### src/rtl/round_timeout_ctrl.sv
// round_timeout_ctrl: per-round countdown supervisor with hit/timeout pulses.
// Optional PAUSE input enabled by defining ROUND_TIMEOUT_PAUSE_EN.
module round_timeout_ctrl #(
  parameter int SIZE = 4,
  parameter int DIV = 50,
  parameter int DEFAULT_LIMIT = 9
) (
  input  logic            CLKT,
  input  logic            R,
  input  logic            START,
  input  logic            HIT,
`ifdef ROUND_TIMEOUT_PAUSE_EN
  input  logic            PAUSE,
`endif
  input  logic [SIZE-1:0] LIMIT,
  output logic [SIZE-1:0] TEMPO,
  output logic            TICK,
  output logic            TIMEOUT,
  output logic            HIT_OK,
  output logic            BUSY
);
  localparam int PW = DIV > 1 ? $clog2(DIV) : 1;
  typedef enum logic [1:0] {IDLE, RUN, EXPIRED, ACK} state_t;
  state_t state;
  logic [PW-1:0] presc;
  logic frozen;
  logic wrap;
`ifdef ROUND_TIMEOUT_PAUSE_EN
  assign frozen = PAUSE;
`else
  assign frozen = 1'b0;
`endif
  assign wrap = presc == PW'(DIV - 1);
  always_ff @(posedge CLKT or negedge R)
    if (!R) begin
      state <= IDLE;
      TEMPO <= '0;
      presc <= '0;
      TICK <= 1'b0;
      TIMEOUT <= 1'b0;
      HIT_OK <= 1'b0;
      BUSY <= 1'b0;
    end else begin
      TICK <= 1'b0;
      TIMEOUT <= 1'b0;
      HIT_OK <= 1'b0;
      case (state)
        IDLE:
          if (START) begin
            TEMPO <= LIMIT == '0 ? SIZE'(DEFAULT_LIMIT) : LIMIT;
            presc <= '0;
            state <= RUN;
            BUSY <= 1'b1;
          end
        RUN:
          if (HIT) begin
            state <= ACK;
            HIT_OK <= 1'b1;
          end else if (!frozen) begin
            presc <= wrap ? '0 : presc + 1'b1;
            if (wrap) begin
              TICK <= 1'b1;
              TEMPO <= TEMPO - 1'b1;
              if (TEMPO == SIZE'(1)) begin
                state <= EXPIRED;
                TIMEOUT <= 1'b1;
              end
            end
          end
        EXPIRED: begin
          state <= IDLE;
          BUSY <= 1'b0;
        end
        default:
          // A held button keeps us here so it cannot satisfy the next round
          if (!HIT) begin
            state <= IDLE;
            BUSY <= 1'b0;
          end
      endcase
    end
endmodule

### config.mk
export PLATFORM = asap7
export DESIGN_NAME = round_timeout_ctrl
export DESIGN_NICKNAME = d
export VERILOG_FILES = /design/src/rtl/round_timeout_ctrl.sv
export SDC_FILE = /design/constraint.sdc
export NUM_CORES = 1
export LEC_CHECK = 0
export ABC_AREA = 1
export BUFFER_PORTS_ARGS = -buffer_cell BUFx4_ASAP7_75t_R
export CELL_PAD_IN_SITES_DETAIL_PLACEMENT = 0
export CELL_PAD_IN_SITES_GLOBAL_PLACEMENT = 1
export CORE_MARGIN = 2.5
export CORE_UTILIZATION = 49
export CORNER = BC
export DETAILED_ROUTE_END_ITERATION = 16
export HOLD_SLACK_MARGIN = 2.0
export PLACE_DENSITY_LB_ADDON = 0.1
export REMOVE_ABC_BUFFERS = 1
export SKIP_CTS_REPAIR_TIMING = 1
export SLEW_MARGIN = 20
export SYNTH_ARGS = -nofsm -noshare
export SYNTH_HDL_FRONTEND = slang
export SYNTH_SLANG_ARGS = --single-unit
### constraint.sdc
# times in ps, capacitances in fF
create_clock -name CLKT -period 319 [get_ports CLKT]
set_input_delay 63.8 -clock CLKT [delete_from_list [all_inputs] [get_ports CLKT]]
set_output_delay 63.8 -clock CLKT [all_outputs]
set_load 1 [all_outputs]
==> impl_metrics.toml <==
[yosys]
ys.flop_type = "DFFASRHQNx1"
ys_ff_latch = 16
async_reset_ff_share_pct = 100.0
yosysTopAreaCellShare_pct = 39.85
yosysWarnings = 1
synth_top_area_cell = "DFFASRHQNx1"
ys_types = 22
synth_area_leaders = "DFFASRHQNx1 (40%), NAND2x1 (10%), OAI21x1 (9.2%)"
postSynthCellCount = 113
avgSynthCellArea_um2 = 0.1347
synth-seq-area-share_pct = 39.85
ys_top_cells_by_count = "INVx1 (18), NAND2x1 (18), DFFASRHQNx1 (16), NOR2x1 (15), OAI21x1 (12)"
syn_area_um2 = 15.22

[floorplan]
io_pins = 16
core_um2 = 28.26
die-area_um2 = 111.8
die_y_um = 10.57
row_count = 19
initial_utilization_pct = 53.87
die_width_um = 10.57

[power]
p_comb_share_pct = 62.1
p_sw_share_pct = 49.19
pwr-share-clk_pct = 8.0
pwr-share-seq_pct = 29.8
p_leak_nw = 8.477
power.density_nw_per_um2 = 23670
intPower_mw = 0.2254
p_sw_mw = 0.2182
ir_worst_vdd_v = 0.009182

[placed_design]
port_buffers = 15
gp_congestion = 0.4666
dpl.hpwl_um = 230.1

[setup_path]
cp_slowest_cell = "DFFASRHQNx1"
start_kind = "flip-flop"
crit_type = "reg2out"
arrival_ps = 130
crit_buf_inv = 2
worstPathMaxFanout = 4
cp-end-kind = "primary output"
critPathTopFamily = "flip-flops"
crit_chain = "INVx1 -> BUFx4"
critPathRequiredTime_ps = 255
max_stage_delay_ps = 52

[global_route]
grt_usage_pct = 3.043
grt_start_max_net_pins = 17
grt_pass1_vias = 956
overflow = 0
grt_pass1_wl_um = 448

[drt]
wl_per_cell_um = 1.473
firstDrtPassIters = 2
viasPerCell = 5.549
drt_iter0_drc = 3
drc_errors = 0
dr_total_vias = 1021
finalWirelength_um = 271
drtAntennaViolNets = 0

[clock_network]
cts_made_buffers = 3
cts_tree = "built"
clk_latency_ps = 32
clkTransAtPathRegs_ps = 20
cts_sinks = 16
cts_max_level = 1
cts-root-buf = "BUFx2"
cts_buffer_depth = 2

[sta]
worst_slew_pin_slew_ps = 55.69
tns_ps = 0
setup_viol = 0
rsz0062_at_grt = "false"
period_needed_ps = 193.5
timing.final.crit_share_pct = 60.66
fmax_ghz = 5.168
finalHoldViolations = 0
relSlewSlack_pct = 82.60
maxSlewViolCount = 0
finalClockSkew_ps = 2.044

[layout]
antenna_cells = 0
fin_nets = 156
final_util_pct = 66.31
area_growth_pct = 23.08
fill_cells = 171
multi_input_area_um2 = 8.223
final-seq-area_um2 = 6.065
drive_gt1_share_pct = 21.23

[run]
drv_cap = 0

[run_status]
outcome = "finished clean"

[min_path]
hold_class = "in2async"
routing by layer:
layer  wire (um)  global-route usage, %  vias up
M6             0                      0        0
M4            23                  1.481        8
M1             -                      -      408
M5             6                 0.8759        0
M3           128                  5.741       45
M7             0                      0        -
M2           112                  6.715      560
worst register-to-register path: stages (launching register included):
cell and delay [ps]:
DFFASRHQNx1 65, INVx5 16, NAND2x2 15, NOR2x2 16, NOR2x2 20, AO21x2 29
OAI21x1 13
sequential cells by signal, indices dropped and copies added, names as in the netlist:
| signal | count |
|---|---|
| state | 2 |
| TEMPO | 4 |
| TICK | 1 |
| TIMEOUT | 1 |
| presc | 6 |
| BUSY | 1 |
| HIT_OK | 1 |
cells in the final DEF (no fill, tap or decap), types with 2 or more instances in the layout:
master / n
BUFx2: 3
AOI21x1: 9
NOR2x1: 15
XOR2x2: 3
INVx1: 18
OA21x2: 2
TIEHIx1: 16
BUFx4: 15
DFFASRHQNx1: 16
AO22x1: 2
AO21x1: 2
AND3x1: 3
NOR2x2: 3
NAND2x1: 18
OAI21x1: 12
kinds of logic (layout without fill, tap and decap cells):
logic type	Yosys count	in the layout	share of synthesized area, %
XOR/XNOR	3	3	3.161
buffers and inverters	19	37	5.843
AND/OR/NAND/NOR	44	44	27.78
AO/OA/AOI/OAI	30	30	23.08
flip-flops	16	16	39.85
other	1	16	0.2874
power by group through the flow:
| stage | clock network [mW] | logic (mW) | registers [mW] |
|---|---|---|---|
| 2_1_floorplan | 0 | 0.228 | 0.131 |
| 3_3_place_gp | 0 | 0.275 | 0.134 |
| 3_5_place_dp | 0 | 0.277 | 0.134 |
| 4_1_cts | 0.0357 | 0.278 | 0.132 |
| 5_1_grt | 0.0379 | 0.290 | 0.135 |
| 6_report | 0.0356 | 0.276 | 0.132 |
per-stage QoR:
| stage | instance area [um^2] | power (mW) | cells | hold slack (ps) | setup slack (ps) |
|---|---|---|---|---|---|
| 2_1_floorplan | 15.88 | 0.3597 | 128 | 36.99 | 146.3 |
| 3_3_place_gp | 18.52 | 0.4089 | 181 | 38.12 | 132.1 |
| 3_5_place_dp | 18.52 | 0.4119 | 181 | 38.35 | 131.1 |
| 4_1_cts | 18.74 | 0.4463 | 184 | 32.75 | 125.1 |
| 5_1_grt | 18.74 | 0.4623 | 184 | 31.34 | 120.1 |
| 6_report | 18.74 | 0.4435 | 184 | 32.11 | 125.5 |
layout make-up:
cell class / count / share of cell area, %
multi-input cells: 77 / 43.89
flip-flops and latches: 16 / 32.37
repair buffers: 15 / 8.171
well taps: 38 / 5.914
inverters: 19 / 4.747
tie cells: 16 / 3.735
clock buffers: 3 / 1.167
path summary, 6_finish.rpt:
kind                                      start                   end  slack [ps]  cells past startpoint
setup / recovery           TEMPO[0]$_DFFE_PN0P_              TEMPO[0]         125                      2
hold / removal                                R  state[1]$_DFFE_PN0P_          32                      1
setup reg to reg           state[0]$_DFFE_PN0P_  TEMPO[3]$_DFFE_PN0P_         133                      6
hold reg to reg                BUSY$_DFFE_PN0P_      BUSY$_DFFE_PN0P_          38                      1
max in group asynchronous                     R  TEMPO[2]$_DFFE_PN0P_         274                      1
min in group CLKT              BUSY$_DFFE_PN0P_      BUSY$_DFFE_PN0P_          38                      1
Power figures use the tool's default switching activity.
